This run uses the IHP SG13G2 PDK with a modified .lib file. The gates' delay, capacitance and power values were changed, so the results differ from those of the original IHP SG13G2. The other PDK files (.lef, .gds, wire RC) are unchanged.

<file path="config.mk">
export PLATFORM = ihp-sg13g2
export DESIGN_NAME = tap_prescaler
export DESIGN_NICKNAME = d
export VERILOG_FILES = /design/src/rtl/tap_prescaler.sv
export SDC_FILE = /design/constraint.sdc
export NUM_CORES = 1
export LEC_CHECK = 0
export ABC_CLOCK_PERIOD_IN_PS = 2700
export BUFFER_PORTS_ARGS = -buffer_cell sg13g2_buf_4
export CAP_MARGIN = 20
export CELL_PAD_IN_SITES_DETAIL_PLACEMENT = 0
export CELL_PAD_IN_SITES_GLOBAL_PLACEMENT = 1
export CORE_AREA = 18 18 131 134
export DETAILED_ROUTE_END_ITERATION = 8
export DIE_AREA = 0 0 149 152
export GPL_TIMING_DRIVEN = 0
export LIB_FILES = /design/modified/sg13g2_stdcell_typ_1p20V_25C.lib
export PLACE_DENSITY_LB_ADDON = 0.08
export SLEW_MARGIN = 40
export SYNTH_ARGS = -nofsm -noshare
export SYNTH_HDL_FRONTEND = slang
export SYNTH_SLANG_ARGS = --single-unit
</file>
<file path="constraint.sdc">
create_clock -name clk -period 2.7 [get_ports clk]
set_input_delay 0.135 -clock clk [delete_from_list [all_inputs] [get_ports clk]]
set_output_delay 0.135 -clock clk [all_outputs]
set_load 0.03 [all_outputs]
</file>
<file path="src/rtl/tap_prescaler.sv">
// Free-running binary prescaler producing single-cycle tap strobes at CLK/2^(b+1),
// with pause control and a clear request/acknowledge handshake for in-phase restarts.
module tap_prescaler #(
    parameter int unsigned WIDTH = 32,
    parameter int unsigned NTAPS = 6
) (
    input  logic             clk,
    input  logic             rst,
    input  logic             en,
    input  logic             clr_req,
    output logic             clr_ack,
    output logic [NTAPS-1:0] taps,
    output logic [WIDTH-1:0] cnt,
    output logic             running
);

    typedef enum logic [2:0] {
        StIdle,
        StRun,
        StPause,
        StClear,
        StWaitRel
    } state_e;

    function automatic int tap_bit(input int i);
        return (i * int'(WIDTH - 1)) / int'(NTAPS - 1);
    endfunction

    state_e             state_q, state_d;
    logic [WIDTH-1:0]   cnt_q, cnt_d;
    logic [NTAPS-1:0]   taps_q, taps_d;
    logic               ack_q, ack_d;
    logic               run_q, run_d;
    logic               clr_hist_q;
    logic               clr_rise;
    logic [WIDTH-1:0]   cnt_inc;
    logic [NTAPS-1:0]   tap_hit;

    assign clr_rise = clr_req & ~clr_hist_q;
    assign cnt_inc  = cnt_q + WIDTH'(1);

    // A tap fires when the incoming count has bit b set and every lower bit clear.
    for (genvar g = 0; g < int'(NTAPS); g++) begin : g_tap
        localparam int               B    = tap_bit(g);
        localparam logic [WIDTH-1:0] Mask = {WIDTH{1'b1}} >> (WIDTH - 1 - B);
        localparam logic [WIDTH-1:0] Top  = WIDTH'(1) << B;
        assign tap_hit[g] = (cnt_inc & Mask) == Top;
    end

    always_comb begin
        state_d = state_q;
        cnt_d   = cnt_q;
        taps_d  = '0;
        ack_d   = 1'b0;
        case (state_q)
            StIdle: begin
                if (clr_rise) begin
                    state_d = StClear;
                end else if (en) begin
                    state_d = StRun;
                end
            end
            StRun: begin
                if (clr_rise) begin
                    state_d = StClear;
                    cnt_d   = '0;
                end else if (!en) begin
                    state_d = StPause;
                end else begin
                    cnt_d  = cnt_inc;
                    taps_d = tap_hit;
                end
            end
            StPause: begin
                if (clr_rise) begin
                    state_d = StClear;
                    cnt_d   = '0;
                end else if (en) begin
                    state_d = StRun;
                end
            end
            StClear: begin
                cnt_d   = '0;
                ack_d   = 1'b1;
                state_d = StWaitRel;
            end
            StWaitRel: begin
                cnt_d = '0;
                if (!clr_req) begin
                    state_d = en ? StRun : StPause;
                end
            end
            default: begin
                state_d = StIdle;
                cnt_d   = '0;
            end
        endcase
        run_d = (state_d == StRun);
    end

    always_ff @(posedge clk or posedge rst) begin
        if (rst) begin
            state_q    <= StIdle;
            cnt_q      <= '0;
            taps_q     <= '0;
            ack_q      <= 1'b0;
            run_q      <= 1'b0;
            clr_hist_q <= 1'b0;
        end else begin
            state_q    <= state_d;
            cnt_q      <= cnt_d;
            taps_q     <= taps_d;
            ack_q      <= ack_d;
            run_q      <= run_d;
            clr_hist_q <= clr_req;
        end
    end

    assign cnt     = cnt_q;
    assign taps    = taps_q;
    assign clr_ack = ack_q;
    assign running = run_q;

endmodule

</file>
<file path="ihp-sg13g2_excerpts/config.mk">
# Some lines of ihp-sg13g2/config.mk
# A value set with ?= is a default, which the design's own settings replace.
export DONT_USE_CELLS += \
sg13g2_lgcp_1 \
sg13g2_sighold \
sg13g2_slgcp_1 \
sg13g2_dfrbp_2
export IO_PLACER_V ?= Metal2
export IO_PLACER_H ?= Metal3
export MIN_ROUTING_LAYER    ?= Metal2
export MAX_ROUTING_LAYER    ?= Metal5
</file>
<file path="ihp-sg13g2_excerpts/tech.lef">
# Some lines of ihp-sg13g2/lef/sg13g2_tech.lef
LAYER Metal1
  TYPE ROUTING ;
  DIRECTION HORIZONTAL ;
  PITCH 0.42 ;
  WIDTH 0.16 ;
END Metal1
LAYER Metal2
  TYPE ROUTING ;
  DIRECTION VERTICAL ;
  PITCH 0.48 ;
  WIDTH 0.20 ;
END Metal2
LAYER Metal3
  TYPE ROUTING ;
  DIRECTION HORIZONTAL ;
  PITCH 0.42 ;
  WIDTH 0.20 ;
END Metal3
LAYER Metal4
  TYPE ROUTING ;
  DIRECTION VERTICAL ;
  PITCH 0.48 ;
  WIDTH 0.20 ;
END Metal4
LAYER Metal5
  TYPE ROUTING ;
  DIRECTION HORIZONTAL ;
  PITCH 0.42 ;
  WIDTH 0.20 ;
END Metal5
# Some lines of ihp-sg13g2/lef/sg13g2_stdcell.lef
SITE CoreSite
  CLASS CORE ;
  SIZE 0.48 BY 3.78 ;
END CoreSite
</file>
<file path="ihp-sg13g2_excerpts/setRC.tcl">
# Some lines of ihp-sg13g2/setRC.tcl
# kohm/um and pF/um, for estimates until the routed wires are extracted.
set_layer_rc -layer Metal2 -resistance 2.53519E-03 -capacitance 1.69121E-04
set_layer_rc -layer Metal3 -resistance 1.54329E-03 -capacitance 1.82832E-04
set_layer_rc -layer Metal4 -resistance 6.31424E-04 -capacitance 1.66454E-04
set_layer_rc -layer Metal5 -resistance 6.84051E-04 -capacitance 8.57431E-05
set_wire_rc -signal -resistance 2.07259E-03 -capacitance 1.73072E-04
set_wire_rc -clock -resistance 2.48603E-03 -capacitance 1.44812E-04
</file>
<file path="ihp-sg13g2_excerpts/modified/cells.lib">
/* Modified .lib (not the original IHP SG13G2 values) */
/* An excerpt, not the whole library; the values are the modified ones that the flow read. Cells:
   for some kinds of gate, the type with the most instances after synthesis (run 1). Some cells of
   the worst setup path after layout (run 1) are included. Delay tables are given for some arcs of
   that path, cut to the rows and columns near its slews and loads. Where several tables fit an
   arc's edges, the slowest sets its delay; tables that set no delay on this path are left out.
   Further tables are examples, with their first few index points only. Other cells, attributes and
   tables are omitted. */
/* /design/modified/sg13g2_stdcell_typ_1p20V_25C.lib (modified) */
library (sg13g2_stdcell_typ_1p20V_25C) {
  delay_model : table_lookup;
  capacitive_load_unit (1,pf);
  leakage_power_unit : "1pW";
  time_unit : "1ns";
  voltage_unit : "1V";
  nom_voltage : 1.2;
  power_lut_template (POWER_7x7ds1) {
    variable_1 : input_transition_time;
    variable_2 : total_output_net_capacitance;
  }
  lu_table_template (TIMING_DELAY_7x7ds1) {
    variable_1 : input_net_transition;
    variable_2 : total_output_net_capacitance;
  }
  power_lut_template (passive_POWER_7x1ds1) {
    variable_1 : input_transition_time;
  }
  cell (sg13g2_a21oi_1) {
    area : 9.072;
    cell_leakage_power : 73.2653;
    pin (Y) {
      direction : "output";
      function : "!((A1*A2)+B1)";
      max_capacitance : 0.3;
      timing () {
        related_pin : "A1";
        timing_sense : negative_unate;
        timing_type : combinational;
        cell_rise (TIMING_DELAY_7x7ds1) {
          index_1 ("0.0186, 0.0966, 0.174");
          index_2 ("0.001, 0.0234, 0.039");
          values ( \
            "0.0422192, 0.160833, 0.241862", \
            "0.065383, 0.190046, 0.271457", \
            "0.0780629, 0.214607, 0.297054" \
          );
        }
      }
    }
    pin (A1) {
      direction : "input";
      capacitance : 0.00277281;
      rise_capacitance : 0.00274705;
      fall_capacitance : 0.00279857;
    }
    pin (A2) {
      direction : "input";
      capacitance : 0.00280553;
      rise_capacitance : 0.00284815;
      fall_capacitance : 0.00276291;
    }
    pin (B1) {
      direction : "input";
      capacitance : 0.00264803;
      rise_capacitance : 0.0027129;
      fall_capacitance : 0.00258317;
    }
  }
  cell (sg13g2_and2_1) {
    area : 9.072;
    cell_leakage_power : 100.455;
    pin (X) {
      direction : "output";
      function : "(A*B)";
      max_capacitance : 0.3;
      timing () {
        related_pin : "A";
        timing_sense : positive_unate;
        timing_type : combinational;
        cell_rise (TIMING_DELAY_7x7ds1) {
          index_1 ("0.0186, 0.0966, 0.174, 0.3294");
          index_2 ("0.001, 0.0234");
          values ( \
            "0.0556899, 0.113469", \
            "0.0827292, 0.141326", \
            "0.100473, 0.159764", \
            "0.125551, 0.187292" \
          );
        }
      }
    }
    pin (A) {
      direction : "input";
      capacitance : 0.00233916;
      rise_capacitance : 0.00234082;
      fall_capacitance : 0.00233748;
    }
    pin (B) {
      direction : "input";
      capacitance : 0.00233323;
      rise_capacitance : 0.00238234;
      fall_capacitance : 0.00228412;
    }
  }
  cell (sg13g2_buf_1) {
    area : 7.2576;
    cell_leakage_power : 67.2934;
    pin (X) {
      direction : "output";
      function : "A";
      max_capacitance : 0.3;
      timing () {
        related_pin : "A";
        timing_sense : positive_unate;
        timing_type : combinational;
        cell_rise (TIMING_DELAY_7x7ds1) {
          index_1 ("0.0186, 0.0966, 0.174");
          index_2 ("0.001, 0.0234, 0.039, 0.0648");
          values ( \
            "0.0477129, 0.110702, 0.152535, 0.221586", \
            "0.0796553, 0.143259, 0.18516, 0.254102", \
            "0.0996365, 0.163948, 0.205769, 0.274828" \
          );
        }
      }
    }
    pin (A) {
      direction : "input";
      capacitance : 0.00219549;
      rise_capacitance : 0.00222395;
      fall_capacitance : 0.00216703;
    }
  }
  cell (sg13g2_buf_4) {
    area : 14.5152;
    pin (X) {
      direction : "output";
      function : "A";
      max_capacitance : 1.2;
      timing () {
        related_pin : "A";
        timing_sense : positive_unate;
        timing_type : combinational;
        cell_fall (TIMING_DELAY_7x7ds1) {
          index_1 ("0.0186, 0.0966");
          index_2 ("0.001, 0.0936");
          values ( \
            "0.0599468, 0.12158", \
            "0.0958513, 0.158453" \
          );
        }
      }
    }
    pin (A) {
      direction : "input";
      capacitance : 0.00359109;
      rise_capacitance : 0.00374342;
      fall_capacitance : 0.00343876;
    }
  }
  cell (sg13g2_dfrbpq_1) {
    area : 48.9888;
    cell_leakage_power : 331.835;
    pin (Q) {
      direction : "output";
      function : "IQ";
      max_capacitance : 0.3;
      timing () {
        related_pin : "CLK";
        timing_sense : non_unate;
        timing_type : rising_edge;
        cell_rise (TIMING_DELAY_7x7ds1) {
          index_1 ("0.0186, 0.0966");
          index_2 ("0.001, 0.0234");
          values ( \
            "0.137555, 0.194969", \
            "0.170617, 0.228538" \
          );
        }
      }
    }
    pin (CLK) {
      direction : "input";
      capacitance : 0.00235423;
      rise_capacitance : 0.00252395;
      fall_capacitance : 0.00215622;
      internal_power () {
        rise_power (passive_POWER_7x1ds1) {
          index_1 ("0.0186, 0.0966, 0.174");
          values ( \
            "0.00740136, 0.00714254, 0.00716022" \
          );
        }
      }
    }
    pin (D) {
      direction : "input";
      capacitance : 0.00120668;
      rise_capacitance : 0.0011981;
      fall_capacitance : 0.00121526;
    }
    pin (RESET_B) {
      direction : "input";
      capacitance : 0.00432366;
      rise_capacitance : 0.0043321;
      fall_capacitance : 0.00431662;
    }
    ff (IQ,IQN) {
      clear : "RESET_B'";
      clocked_on : "CLK";
      next_state : "D";
    }
  }
  cell (sg13g2_dlygate4sd3_1) {
    area : 16.3296;
    pin (X) {
      direction : "output";
      function : "A";
      max_capacitance : 0.3;
      timing () {
        related_pin : "A";
        timing_sense : positive_unate;
        timing_type : combinational;
        cell_fall (TIMING_DELAY_7x7ds1) {
          index_1 ("0.0186, 0.0966");
          index_2 ("0.001, 0.0234");
          values ( \
            "0.344573, 0.41957", \
            "0.385992, 0.460966" \
          );
        }
      }
    }
    pin (A) {
      direction : "input";
      capacitance : 0.0014567;
      rise_capacitance : 0.00143867;
      fall_capacitance : 0.00147474;
    }
  }
  cell (sg13g2_inv_1) {
    area : 5.4432;
    cell_leakage_power : 47.8824;
    pin (Y) {
      direction : "output";
      function : "!(A)";
      max_capacitance : 0.3;
      timing () {
        related_pin : "A";
        timing_sense : negative_unate;
        timing_type : combinational;
        cell_rise (TIMING_DELAY_7x7ds1) {
          index_1 ("0.0186, 0.0966");
          index_2 ("0.001, 0.0234");
          values ( \
            "0.0193308, 0.0798031", \
            "0.0374434, 0.119736" \
          );
        }
      }
    }
    pin (A) {
      direction : "input";
      capacitance : 0.0028101;
      rise_capacitance : 0.00286082;
      fall_capacitance : 0.0027594;
    }
  }
  cell (sg13g2_nand3_1) {
    area : 9.072;
    cell_leakage_power : 72.3634;
    pin (Y) {
      direction : "output";
      function : "!(A*B*C)";
      max_capacitance : 0.3;
      timing () {
        related_pin : "A";
        timing_sense : negative_unate;
        timing_type : combinational;
        cell_rise (TIMING_DELAY_7x7ds1) {
          index_1 ("0.0186, 0.0966");
          index_2 ("0.001, 0.0234, 0.039");
          values ( \
            "0.0222882, 0.0777669, 0.115385", \
            "0.042886, 0.11516, 0.153987" \
          );
        }
      }
      internal_power () {
        related_pin : "C";
        rise_power (POWER_7x7ds1) {
          index_1 ("0.0186, 0.0966");
          index_2 ("0.001, 0.0234");
          values ( \
            "0.00246807, 0.00248058", \
            "0.00224527, 0.00236861" \
          );
        }
      }
    }
    pin (A) {
      direction : "input";
      capacitance : 0.00351332;
      rise_capacitance : 0.0035572;
      fall_capacitance : 0.00346944;
    }
    pin (B) {
      direction : "input";
      capacitance : 0.00367158;
      rise_capacitance : 0.00380019;
      fall_capacitance : 0.00354297;
    }
    pin (C) {
      direction : "input";
      capacitance : 0.00363459;
      rise_capacitance : 0.00378231;
      fall_capacitance : 0.00348687;
    }
  }
  cell (sg13g2_nor2_1) {
    area : 7.2576;
    cell_leakage_power : 58.0465;
    pin (Y) {
      direction : "output";
      function : "!(A+B)";
      max_capacitance : 0.3;
    }
    pin (A) {
      direction : "input";
      capacitance : 0.0035576;
      rise_capacitance : 0.00352425;
      fall_capacitance : 0.00359094;
    }
    pin (B) {
      direction : "input";
      capacitance : 0.0034153;
      rise_capacitance : 0.00350154;
      fall_capacitance : 0.00332905;
    }
  }
  cell (sg13g2_nor2b_1) {
    area : 9.072;
    pin (Y) {
      direction : "output";
      function : "!(A+!B_N)";
      max_capacitance : 0.3;
      timing () {
        related_pin : "B_N";
        timing_sense : positive_unate;
        timing_type : combinational;
        cell_fall (TIMING_DELAY_7x7ds1) {
          index_1 ("0.0186, 0.0966");
          index_2 ("0.001, 0.0234");
          values ( \
            "0.0624644, 0.119694", \
            "0.0978632, 0.156345" \
          );
        }
      }
    }
    pin (A) {
      direction : "input";
      capacitance : 0.00342047;
      rise_capacitance : 0.00350693;
      fall_capacitance : 0.00333401;
    }
    pin (B_N) {
      direction : "input";
      capacitance : 0.00265114;
      rise_capacitance : 0.00268647;
      fall_capacitance : 0.00261582;
    }
  }
  cell (sg13g2_o21ai_1) {
    area : 9.072;
    cell_leakage_power : 72.1848;
    pin (Y) {
      direction : "output";
      function : "!((A1+A2)*B1)";
      max_capacitance : 0.3;
      timing () {
        related_pin : "A1";
        timing_sense : negative_unate;
        timing_type : combinational;
        cell_fall (TIMING_DELAY_7x7ds1) {
          index_1 ("0.0966, 0.174, 0.3294");
          index_2 ("0.001, 0.0234");
          values ( \
            "0.0937116, 0.22599", \
            "0.115054, 0.264061", \
            "0.142682, 0.325823" \
          );
        }
      }
      timing () {
        related_pin : "B1";
        timing_sense : negative_unate;
        timing_type : combinational;
        when : "(!A1 * A2)";
        cell_rise (TIMING_DELAY_7x7ds1) {
          index_1 ("0.0186, 0.0966");
          index_2 ("0.001, 0.0234");
          values ( \
            "0.0335505, 0.132945", \
            "0.0639898, 0.188488" \
          );
        }
      }
      internal_power () {
        related_pin : "B1";
        rise_power (POWER_7x7ds1) {
          index_1 ("0.0186, 0.0966, 0.174");
          index_2 ("0.001, 0.0234, 0.039");
          values ( \
            "0.00177792, 0.00231708, 0.00230907", \
            "0.00161691, 0.00206929, 0.0021102", \
            "0.00177258, 0.00191743, 0.00206058" \
          );
        }
      }
    }
    pin (A1) {
      direction : "input";
      capacitance : 0.00269724;
      rise_capacitance : 0.00277134;
      fall_capacitance : 0.00262314;
    }
    pin (A2) {
      direction : "input";
      capacitance : 0.00267248;
      rise_capacitance : 0.00282203;
      fall_capacitance : 0.00252293;
    }
    pin (B1) {
      direction : "input";
      capacitance : 0.0025677;
      rise_capacitance : 0.0026397;
      fall_capacitance : 0.00249571;
    }
  }
  cell (sg13g2_or3_1) {
    area : 12.7008;
    cell_leakage_power : 58.523;
    pin (X) {
      direction : "output";
      function : "(A+B+C)";
      max_capacitance : 0.3;
      timing () {
        related_pin : "A";
        timing_sense : positive_unate;
        timing_type : combinational;
        cell_rise (TIMING_DELAY_7x7ds1) {
          index_1 ("0.0186, 0.0966");
          index_2 ("0.001, 0.0234");
          values ( \
            "0.0671387, 0.137485", \
            "0.10966, 0.180416" \
          );
        }
      }
    }
    pin (A) {
      direction : "input";
      capacitance : 0.00272394;
      rise_capacitance : 0.00273505;
      fall_capacitance : 0.00271284;
    }
    pin (B) {
      direction : "input";
      capacitance : 0.00265401;
      rise_capacitance : 0.0026926;
      fall_capacitance : 0.00261542;
    }
    pin (C) {
      direction : "input";
      capacitance : 0.00252323;
      rise_capacitance : 0.00262436;
      fall_capacitance : 0.00242212;
    }
  }
  cell (sg13g2_xor2_1) {
    area : 14.5152;
    cell_leakage_power : 105.346;
    pin (X) {
      direction : "output";
      function : "(A^B)";
      max_capacitance : 0.3;
      timing () {
        related_pin : "A";
        timing_sense : non_unate;
        timing_type : combinational;
        cell_rise (TIMING_DELAY_7x7ds1) {
          index_1 ("0.0186, 0.0966");
          index_2 ("0.001, 0.0234");
          values ( \
            "0.0575517, 0.186854", \
            "0.0855928, 0.219292" \
          );
        }
      }
    }
    pin (A) {
      direction : "input";
      capacitance : 0.0053431;
      rise_capacitance : 0.00540669;
      fall_capacitance : 0.0052795;
    }
    pin (B) {
      direction : "input";
      capacitance : 0.00477612;
      rise_capacitance : 0.0048516;
      fall_capacitance : 0.00470064;
    }
  }
}
</file>
(results with the modified .lib)
# Use of the excerpt's cells after synthesis (run 1)
synth_cell_usage:
  columns: ["cell_type", "n", "area_um2"]
  rows:
  - ["dfrbpq_1", 44, 2155.5]
  - ["nand3_1", 30, 272.2]
  - ["o21ai_1", 30, 272.2]
  - ["nor2_1", 17, 123.4]
  - ["a21oi_1", 15, 136.1]
  - ["inv_1", 13, 70.8]
  - ["and2_1", 8, 72.6]
  - ["buf_1", 8, 58.1]
  - ["nor2b_1", 5, 45.4]
  - ["xor2_1", 2, 29.0]
  - ["buf_4", 1, 14.5]
  - ["or3_1", 1, 12.7]
  - ["types not in the excerpt (15)", 95, 964.9]
  - ["total", 269, 4227.2]

# Cell delays on the worst setup path of the routed design (run 1)
# Loads are pin plus wire capacitance. Wire resistance can move a delay away from a plain table lookup.
layout_path_start:
  path_type: "input to register"
  port_arrival_ns: 0.1350
layout_arcs:
  columns: ["cell_type", "arc", "edge_in_out", "input_wire_delay_ns", "input_slew_ns", "fanout", "load_cap_pF", "arc_delay_ns", "t_out_ns"]
  rows:
  - ["dlygate4sd3_1", "A -> X", "fall -> fall", 0.0000, 0.0000, 1, 0.0040, 0.3449, 0.4799]
  - ["buf_4", "A -> X", "fall -> fall", 0.0000, 0.0382, 7, 0.0274, 0.0864, 0.5664]
  - ["nor2b_1", "B_N -> Y", "fall -> fall", 0.0003, 0.0335, 2, 0.0063, 0.0829, 0.6496]
  - ["o21ai_1", "A2 -> Y", "fall -> rise", 0.0000, 0.0349, 2, 0.0082, 0.1480, 0.7977]
  - ["and2_1", "A -> X", "rise -> rise", 0.0001, 0.1455, 1, 0.0028, 0.0988, 0.8965]
  - ["buf_1", "A -> X", "rise -> rise", 0.0000, 0.0251, 5, 0.0259, 0.1198, 1.0164]
  - ["buf_1", "A -> X", "rise -> rise", 0.0007, 0.1072, 3, 0.0166, 0.1265, 1.1436]
  - ["buf_1", "A -> X", "rise -> rise", 0.0002, 0.0735, 8, 0.0416, 0.1821, 1.3259]
  - ["o21ai_1", "A1 -> Y", "rise -> fall", 0.0007, 0.1674, 1, 0.0031, 0.1273, 1.4539]
  - ["o21ai_1", "B1 -> Y", "fall -> rise", 0.0000, 0.0702, 1, 0.0042, 0.0705, 1.5244]
layout_capture:
  t_arrival_ns: 1.5244
  t_required_ns: 2.7926
  path_slack_ns: 1.2682

(results with the modified .lib)
==> metrics.md, run 1 <==
| Metric | Value |
|---|---|
| Global-route wire length before repair | roughly 15 mm |
| Max-fanout violation count | 0 |
| Final core occ | 0.406 |
| NumNets Final | 346 |
| Hold Crit Class | in2reg |
| DRC viols | 0 |
| Sink Count | 44 |
| Fin Setup TNS | 0 ns |
| Clock Latency Late Sink | 0.22 ns |
| Post-synth top area share | 0.510 |
| Starting Density | 0.332 |
| Critical path class | in2reg |
| NetSw | about 0.00040 W |
| Initial antenna violation count | 0 |
| DR iter-0 viols | 141 |
| Area Overhead vs Synth | 22.2% |
| Final hold vios | 0 |
| Mapped Cells | 269 |
| Number of global-route vias before repair | 2218 |
| PortBufs | between 40 and 50 |
| Post-route cell area | slightly above 5000 µm² |
| Reg clk slew, reported paths | 0.04 ns |
| Final setup viols | 0 |
| Drt wl/cell | between 20 and 30 µm |
| 1st-pass router iterations | 4 |
| Main flop type after synthesis | dfrbpq_1 |
| Leakage | 253 nW |
| DR vias | 2171 |
| Die Wd | 149 µm |
| Filler instances | around 830 |
| Most common library cell in the layout ignoring fill and taps | buf_4 |
| Setup Skew | 0.00405 ns |
| Post-route ant nets | 0 |
| Seq cells post-synth | 44 |
| Pwr dens | 237 nW/µm² |
| Mapped Area | roughly 4200 µm² |
| Slew headroom | 0.862 |
| Crit. End Element | flop |
| R2R depth | 8 |
| Fmax | between 600 and 700 MHz |
| Setup bufs post-CTS | 0 |
| DP HPWL | 7.58 mm |
| Commonest cells after routing, fill and taps aside | buf_4, dfrbpq_1, nand3_1, o21ai_1, nand2_1 |
| Metal4 routed WL | 311 µm |
| Total gr overflow | 0 |
| Core Box Area | 12700 µm² |
| Syn avg cell area | between 15 and 20 µm² |
| Die ar. | 22600 µm² |
| Worst Path Required | between 2 and 3 ns |
| Logic gate share of total power | 0.266 |
| Startpoint types | primary input |
| Post-synth top area cell | dfrbpq_1 |
| Worst Tran Pin Value | between 0.3 and 0.4 ns |
| Via-to-Cell Ratio | between 6 and 7 |
| Syn. warnings | 1 |
| Sequential share of power | 0.539 |
| Diodes inserted | 0 |
| Crit path arrival time | roughly 1.5 ns |
| Post-CTS sizing | 0 |
| Sequential area share after synthesis | 0.510 |
| Slew Limit Fails | 0 |
| Max layer used | Metal4 |
| WL final | 9.84 mm |
| Final min period | 1.43 ns |
| Max clock buf depth | 2 |
| Largest net degree at the start of global routing | 9 |
| Top post-synthesis cells by area | dfrbpq_1, nand3_1, o21ai_1, nand2_1, a21oi_1 |
| Share of cells above drive strength 1 | 0.189 |
| Pint | 0.000827 W |
| Min Hold Slack | 0.108 ns |
| Max Cap Viol | 0 |
| RSZ-0062 raised after global routing | no |
| Placed Area | roughly 5000 µm² |
| Post-route clock period utilization | 0.530 |
| Clock share of power | 0.195 |
| CTS H-tree lvls | 3 |
| Tapcell count | 0 |
| Overall Power | approximately 0.0012 W |
| Top Ports | 44 |
| Hold buffers post-CTS | 0 |
| RePlAce Congestion | 0.483 |
| Clock root cell | buf_4 |
| Crit Path Max Fanout | 8 |
| Row Count | 30 |
| Worst ir drop on vdd | 0.00398 V |
| Status | finished clean |
| Metal3 routed WL | 4.66 mm |
| Metal2 wire length | 4.87 mm |
| CTS tree | done |
| Hold path depth | 3 |
| CTS buffer count | 9 |
| Total Routing Usage GR | 0.0610 |
| Synth unique cells | 27 |
| Synthesized net count | 273 |
| Die extent in y | around 150 µm |
| Net Sw Frac | 0.326 |
## power by group through the flow
stage / Combinational (W) / Sequential (W) / Clock [W]
2_1_floorplan: 0.000175 / 0.000682 / 0
3_3_place_gp: 0.000310 / 0.000668 / 0
3_5_place_dp: 0.000332 / 0.000668 / 0
4_1_cts: 0.000334 / 0.000660 / 0.000250
5_1_grt: 0.000368 / 0.000664 / 0.000278
6_report: 0.000326 / 0.000661 / 0.000239
## stage by stage
stage	cells	worst slack, ns
floorplan	269	1.52
finish	344	1.27
detailed placement	330	1.34
global placement	312	1.37
global route	344	1.14
CTS	343	1.33
## cell families after synthesis
family          count (synthesis)  share of synthesized area
flops                          44                      0.510
buf+inv                        26                     0.0425
simple gates                  137                      0.303
compound gates                 59                      0.134
xor+xnor                        3                     0.0103
## cell type report
class,count,area (µm²),share of cell area
repair buffers,62,771,0.149
clock buffers,13,167,0.0323
plain buffers,13,109,0.0211
multi-input cells,199,1890,0.366
inverters,13,70.8,0.0137
flip-flops and latches,44,2160,0.417
## critical path, cell delays in order
cell and delay, ns:
dlygate4sd3_1 0.34, buf_4 0.09, nor2b_1 0.08, o21ai_1 0.15
and2_1 0.10, buf_1 0.12, buf_1 0.13, buf_1 0.18
o21ai_1 0.13, o21ai_1 0.07
## metal layers
metal,vias to the layer above,track usage
Metal1,1140,-
Metal2,994,0.145
Metal3,37,0.102
Metal4,0,0
Metal5,-,0
## flip-flops by register name, indices dropped and copies added (netlist names)
register	cells
running	1
clr_ack	1
clr_hist_q	1
state_q	3
cnt	32
taps	6
## path summary, 6_finish.rpt
path | to | startpoint | slack [ns]
max in group asynchronous | cnt[23] | rst | 2.05
max | cnt[2] | clr_req | 1.27
min in group asynchronous | cnt[2] | rst | 0.37
min | state_q[0] | en | 0.11
max reg2reg | taps[5] | cnt[0] | 1.33
min reg2reg | cnt[10] | cnt[8] | 0.28
## Yosys cell counts, drive strengths merged (6+ instances only)
cell type	number
dfrbpq	44
nand3	30
o21ai	30
nand2	29
nor2	17
a21oi	15
buf	13
inv	13
nor3	12
a22oi	10
and2	8
nand4	8
nand2b	6
nand3b	6
nor4	6
Note: power is estimated with default switching activity, not from simulation.
==> run 2: changes to the inputs <==
- ABC_CLOCK_PERIOD_IN_PS: 2700 -> 1400
- clock period: 2.7 -> 1.4 ns (I/O delays scaled with it)
(results with the modified .lib)
==> run 2 against run 1 <==
Compared with the run above:
- die area did not move
- critical path depth stayed put
- clock power grew 92%
- core utilization grew 0.57 points
- power increased by 96%
- via count rose by 1.0%
- routed wire length increased by 0.82%
- highest routed layer unchanged
- hold slack worse by 0.063 ns
- sequential share of layout area is 0.54 points lower
- setup slack worse by 1.2 ns
- non-clock buffer count increased by 4
==> metrics.md, run 2 (synthesized netlist as in run 1, its figures left out) <==
| Metric | Value |
|---|---|
| Status | finished clean |
| Final setup viols | 0 (unchanged) |
| Critical path class | in2reg |
| Starting Density | 0.332 (unchanged) |
| Worst ir drop on vdd | 0.00778 V (+95%) |
| Slew Limit Fails | 0 (unchanged) |
| CTS buffer count | 9 (unchanged) |
| Initial antenna violation count | 0 (unchanged) |
| Crit-path slowest cell | dlygate4sd3_1 |
| DP HPWL | 7.58 mm (unchanged) |
| DR vias | 2193 (+1.0%) |
| R2R depth | 8 (unchanged) |
| Hold Crit Class | in2reg |
| DP Worst Slack | 0.0430 ns (-1.30 ns) |
| Cell breakdown of the critical path | dlygate4sd3_1, buf_4, nor2b_1, o21ai_1, and2_1, buf_1, buf_1, buf_2, a21oi_1, o21ai_1 |
| Overall Power | 0.00240 W (+96%) |
| CTS H-tree lvls | 3 (unchanged) |
| Commonest cells after routing, fill and taps aside | buf_4, dfrbpq_1, nand3_1, o21ai_1, nand2_1 |
| Crit-path max cell delay | 0.34 ns (about the same) |
| Die extent in y | 152 µm (unchanged) |
| Clock Latency Late Sink | 0.22 ns (about the same) |
| Most common library cell in the layout ignoring fill and taps | buf_4 |
| Clock root cell | buf_4 |
| Post-route ant nets | 0 (unchanged) |
| Hold path startpoint | en |
| Share of cells above drive strength 1 | 0.230 (+0.0409) |
| Pwr dens | 458 nW/µm² (+93%) |
| CTS tree | done |
| Hold path depth | 3 (unchanged) |
| Total Routing Usage GR | 0.0610 (unchanged) |
| Flip-flop count of the largest register after layout | 32 (unchanged) |
| Post-route setup slack | 0.0964 ns (-1.17 ns) |
| Crit. End Element | flop |
| 1st-pass router iterations | 4 (unchanged) |
| DR iter-0 viols | 150 (+6.4%) |
| Top Ports | 44 (unchanged) |
| Max Cap Viol | 0 (unchanged) |
| Worst Tran Pin Value | 0.299 ns (-0.0486 ns) |
| Via-to-Cell Ratio | 6.30 (-0.15%) |
| Placed cell count | 330 (unchanged) |
| Number of global-route vias before repair | 2221 (+0.14%) |
| Placed Area | 4980 µm² (unchanged) |
| PortBufs | 43 (unchanged) |
| Final min period | between 1 and 1.5 ns |
| DRC viols | 0 (unchanged) |
| Fin Setup TNS | 0 ns (unchanged) |
| Largest net degree at the start of global routing | 9 (unchanged) |
| RR Startpoint | cnt[8] |
| Core Box Area | 12700 µm² (unchanged) |
| Max-fanout violation count | 0 (unchanged) |
| NumNets Final | 350 (+1.2%) |
| Hold EP | state_q[0] |
| Die Wd | 149 µm (unchanged) |
| WL final | 9.92 mm (+0.82%) |
| Leakage | 251 nW (-0.79%) |
| Setup Skew | 0.00299 ns (-0.00106 ns) |
| Worst Path Required | 1.50 ns (-1.29 ns) |
| Metal3 routed WL | 4.67 mm (+0.21%) |
| Metal2 wire length | 5.15 mm (+5.8%) |
| RePlAce Congestion | 0.483 (unchanged) |
| Max clock buf depth | 2 (unchanged) |
| Post-Layout Cell Count | 348 (+1.2%) |
| Terminus of the critical flop-to-flop path | cnt[18] |
| Post-route cell area | 5240 µm² (+1.4%) |
| Tapcell count | 0 (unchanged) |
| Fmax | about 770 MHz |
| Diodes inserted | 0 (unchanged) |
| RSZ-0062 raised after global routing | no |
| Crit path arrival time | 1.41 ns (-0.11 ns) |
| Drt wl/cell | 28.5 µm (-0.34%) |
| Buf/Inv on CP | 5 (unchanged) |
| Die ar. | 22600 µm² (unchanged) |
| Crit Path Max Fanout | 8 (unchanged) |
| Worst reg2reg setup slack | 0.17 ns (-1.16 ns) |
| Post-route clock period utilization | 0.931 |
| Total gr overflow | 0 (unchanged) |
| Reg clk slew, reported paths | 0.04 ns (about the same) |
| Row Count | 30 (unchanged) |
| Sink Count | 44 (unchanged) |
| Final hold vios | 0 (unchanged) |
| Metal4 routed WL | 100 µm (-68%) |
| CP delay by family, top | buffers and inverters |
| Area Overhead vs Synth | 23.9% |
| Global-route wire length before repair | 15.3 mm (unchanged) |
| Slew headroom | 0.881 (+0.0194) |
| Startpoint types | primary input |
## run 2: cell count changes in the layout (fill, tap and decap cells not counted)
cell	before	now
buf_2	8	17
buf_1	26	20
nand2_1	29	27
nand2_2	0	2
buf_4	53	54
dfrbpq_1	44	43
dfrbpq_2	0	1
nor2b_1	5	4
nor2b_2	0	1
nor3_1	10	9
nor3_2	2	3
## run 2: metrics by stage
stage	hold WS [ns]	util
after floorplan	0.0984	-
after global placement	0.178	0.381
after detailed placement	0.177	0.391
after CTS	0.0323	0.406
after global routing	0.0318	0.411
final	0.0446	0.411
## run 2: metal layers
metal / part of all wire / track usage / vias to the layer above
Metal1: - / - / 1146
Metal2: 0.52 / 0.146 / 1018
Metal3: 0.47 / 0.102 / 29
Metal4: 0.010 / 0 / 0
Metal5: 0 / 0 / -
## run 2: worst min-delay path: cells and delay by family
kind                   cells  cell delay [ns]
buffers and inverters      1             0.07
and+or+nand+nor            2             0.09
## run 2: worst max-delay path by stage
stage          cells after the start  endpoint     from  slack, ns
6_report                          10   cnt[25]  clr_req        0.1
5_1_grt                           10    cnt[2]  clr_req       0.01
4_1_cts                            8   taps[5]   cnt[0]       0.03
3_5_place_dp                       8   taps[5]   cnt[0]       0.04
3_3_place_gp                       6   cnt[17]   cnt[1]       0.12
2_1_floorplan                      6   cnt[13]   cnt[1]       0.22
## run 2: timing repair
item | in CTS | in global routing
setup buffers | 0 | 4
setup endpoints to repair | 0 | 25
hold buffers | 1 | 0
hold endpoints to repair | 1 | 0
gates resized for setup | 0 | 15
## run 2: layout make-up
cell class | instances | area (µm²)
buffer | 13 | 109
clock buffer | 13 | 167
fill | 828 | 7500
inverter | 13 | 70.8
multi-input combinational | 199 | 1910
sequential | 44 | 2160
timing repair buffer | 66 | 824
## run 2: report_power, final
group          switching [W]  internal [W]
clock network       0.000264      0.000194
logic               0.000457      0.000204
registers          0.0000587       0.00122
==> run 3: changes to the inputs <==
- BUFFER_PORTS_ARGS: -buffer_cell sg13g2_buf_4 -> -buffer_cell sg13g2_buf_2
- CORE_AREA: 18 18 131 134 -> 18 18 129 132
- DIE_AREA: 0 0 149 152 -> 0 0 147 150
(results with the modified .lib)
==> run 3 against run 2 <==
Compared with the run above:
- critical path depth down 3
- via count is 0.32% higher
- power down 0.87%
- register-to-register slack got worse by 0.05 ns
- cell count is 0.29% lower
- critical endpoint is now cnt[9]
==> metrics.md, run 3 (synthesized netlist as in run 1, its figures left out) <==
| Metric | Value |
|---|---|
| PortBufs | 43 (unchanged) |
| Metal2 wire length | 5.38 mm (+4.4%) |
| Buf/Inv on CP | 3 (-2) |
| R2R depth | 7 (-1) |
| Clock Latency Late Sink | 0.22 ns (about the same) |
| Initial antenna violation count | 0 (unchanged) |
| RSZ-0062 raised after global routing | no |
| Worst Path Required | 1.51 ns (about the same) |
| WL final | 10.1 mm (+2.0%) |
| Crit. Startpoint | state_q[0] |
| Drt wl/cell | 29.2 µm (+2.3%) |
| Sink Count | 44 (unchanged) |
| DR vias | 2200 (+0.32%) |
| Tapcell count | 0 (unchanged) |
| Post-route clock period utilization | 0.913 (-0.0181) |
| RePlAce Congestion | 0.481 (-0.35%) |
| Post-route cell area | 4990 µm² (-4.8%) |
| Core Box Area | 12100 µm² (-5.0%) |
| Diodes inserted | 0 (unchanged) |
| DP HPWL | 7.60 mm (+0.27%) |
| Slew headroom | 0.874 (-0.00729) |
| Reg clk slew, reported paths | 0.04 ns (about the same) |
| Slew Limit Fails | 0 (unchanged) |
| Clock root cell | buf_4 |
| Share of cells above drive strength 1 | 0.225 (-0.00510) |
| Most common library cell in the layout ignoring fill and taps | buf_2 |
| Total Routing Usage GR | 0.0662 (+0.00524) |
| Die ar. | 22100 µm² (-2.6%) |
| Starting Density | 0.349 (+0.0174) |
| Overall Power | 0.00238 W (-0.87%) |
| Crit-path slowest cell | nor2b_1 |
| Startpoint types | flop |
| Max-fanout violation count | 0 (unchanged) |
| Crit path arrival time | 1.39 ns (-0.02 ns) |
| Die extent in y | 150 µm (-1.3%) |
| Max Cap Viol | 0 (unchanged) |
| Metal4 routed WL | 129 µm (+29%) |
| Placed Area | 4760 µm² (-4.6%) |
| Status | finished clean |
| Crit. End Element | flop |
| CP delay by family, top | simple AND/OR/NAND/NOR gates |
| Leakage | 236 nW (-5.9%) |
| Final min period | 1.28 ns (-0.0253 ns) |
| Critical path class | reg2reg |
| Commonest cells after routing, fill and taps aside | buf_2, dfrbpq_1, nand3_1, o21ai_1, nand2_1 |
| Area Overhead vs Synth | 18.0% |
| Hold Crit Class | in2reg |
| Worst ir drop on vdd | 0.00484 V (-38%) |
| Flip-flop count of the largest register after layout | 32 (unchanged) |
| Hold EP | state_q[2] |
| Largest net degree at the start of global routing | 9 (unchanged) |
| Metal3 routed WL | 4.61 mm (-1.3%) |
| Global-route wire length before repair | 15.8 mm (+3.7%) |
| CTS H-tree lvls | 3 (unchanged) |
| CTS tree | done |
| Crit-path max cell delay | 0.20 ns (-0.14 ns) |
| Post-Layout Cell Count | 347 (-0.29%) |
| 1st-pass router iterations | 4 (unchanged) |
| RR Startpoint | state_q[0] |
| Placed cell count | 331 (+0.30%) |
| Final setup viols | 0 (unchanged) |
| NumNets Final | 349 (-0.29%) |
| CP most frequent cell | buf_2 |
| DR iter-0 viols | 163 (+8.7%) |
| Worst reg2reg setup slack | 0.12 ns (-0.05 ns) |
| Top Ports | 44 (unchanged) |
| Worst Tran Pin Value | 0.317 ns (+0.0183 ns) |
| Fmax | 782 MHz (+2.0%) |
| Hold path startpoint | clr_req |
| Row Count | 29 (-3.3%) |
| Number of global-route vias before repair | 2276 (+2.5%) |
| Pwr dens | 477 nW/µm² (+4.1%) |
| Cell breakdown of the critical path | nor2b_1, and3_1, buf_2, buf_2, buf_2, nand3_1, o21ai_1 |
| Crit Path Max Fanout | 8 (unchanged) |
| Final hold vios | 0 (unchanged) |
| Post-route ant nets | 0 (unchanged) |
| Fin Setup TNS | 0 ns (unchanged) |
| Setup Skew | 0.00640 ns (+0.00341 ns) |
| Min Hold Slack | 0.0479 ns (+0.00332 ns) |
| CTS buffer count | 9 (unchanged) |
| Die Wd | 147 µm (-1.3%) |
| Max clock buf depth | 2 (unchanged) |
| DRC viols | 0 (unchanged) |
| Terminus of the critical flop-to-flop path | cnt[9] |
| Via-to-Cell Ratio | 6.34 (+0.61%) |
| Total gr overflow | 0 (unchanged) |
| Hold path depth | 3 (unchanged) |
[run 3: worst max path at each step]
stage | end | slack, ns | depth (start not counted)
final | cnt[9] | 0.12 | 7
after global routing | taps[5] | 0.002 | 8
after CTS | taps[5] | 0.02 | 8
after detailed placement | taps[5] | 0.04 | 8
after global placement | taps[5] | 0.12 | 7
after floorplan | cnt[13] | 0.22 | 6
[run 3: cell type report]
cell class / instances / area (µm²)
flip-flops and latches: 44 / 2160
multi-input cells: 199 / 1910
plain buffers: 13 / 109
inverters: 13 / 70.8
fillers: 782 / 7110
repair buffers: 65 / 572
clock buffers: 13 / 167
[run 3: metal layers]
| layer | global-route usage | up-vias | part of all wire |
|---|---|---|---|
| Metal5 | 0 | - | 0 |
| Metal4 | 0 | 0 | 0.013 |
| Metal3 | 0.105 | 25 | 0.46 |
| Metal2 | 0.169 | 1030 | 0.53 |
| Metal1 | - | 1145 | - |
[run 3: worst reg2reg max path, stage by stage (launching register included)]
cell	delay, ns
dfrbpq_1	0.19
nor2b_1	0.20
and3_1	0.13
buf_2	0.13
buf_2	0.13
buf_2	0.17
nand3_1	0.10
o21ai_1	0.11
[run 3: what timing repair did]
action                                 in CTS  in global routing
setup buffers                               0                  2
resized for setup                           0                 12
endpoints found under the hold margin       1                  0
hold buffers                                1                  0
setup endpoints to repair                   0                 26
[run 3: power by group]
| group | total, W | internal [W] | switching (W) |
|---|---|---|---|
| Combinational | 0.000634 | 0.000175 | 0.000459 |
| Sequential | 0.00127 | 0.00122 | 0.0000547 |
| Clock | 0.000469 | 0.000194 | 0.000275 |
[run 3: metrics by stage]
stage,utilization,worst slack [ns]
CTS,0.408,0.0216
detailed placement,0.393,0.0396
global placement,0.382,0.116
finish,0.412,0.122
global route,0.412,0.00226
floorplan,-,0.215
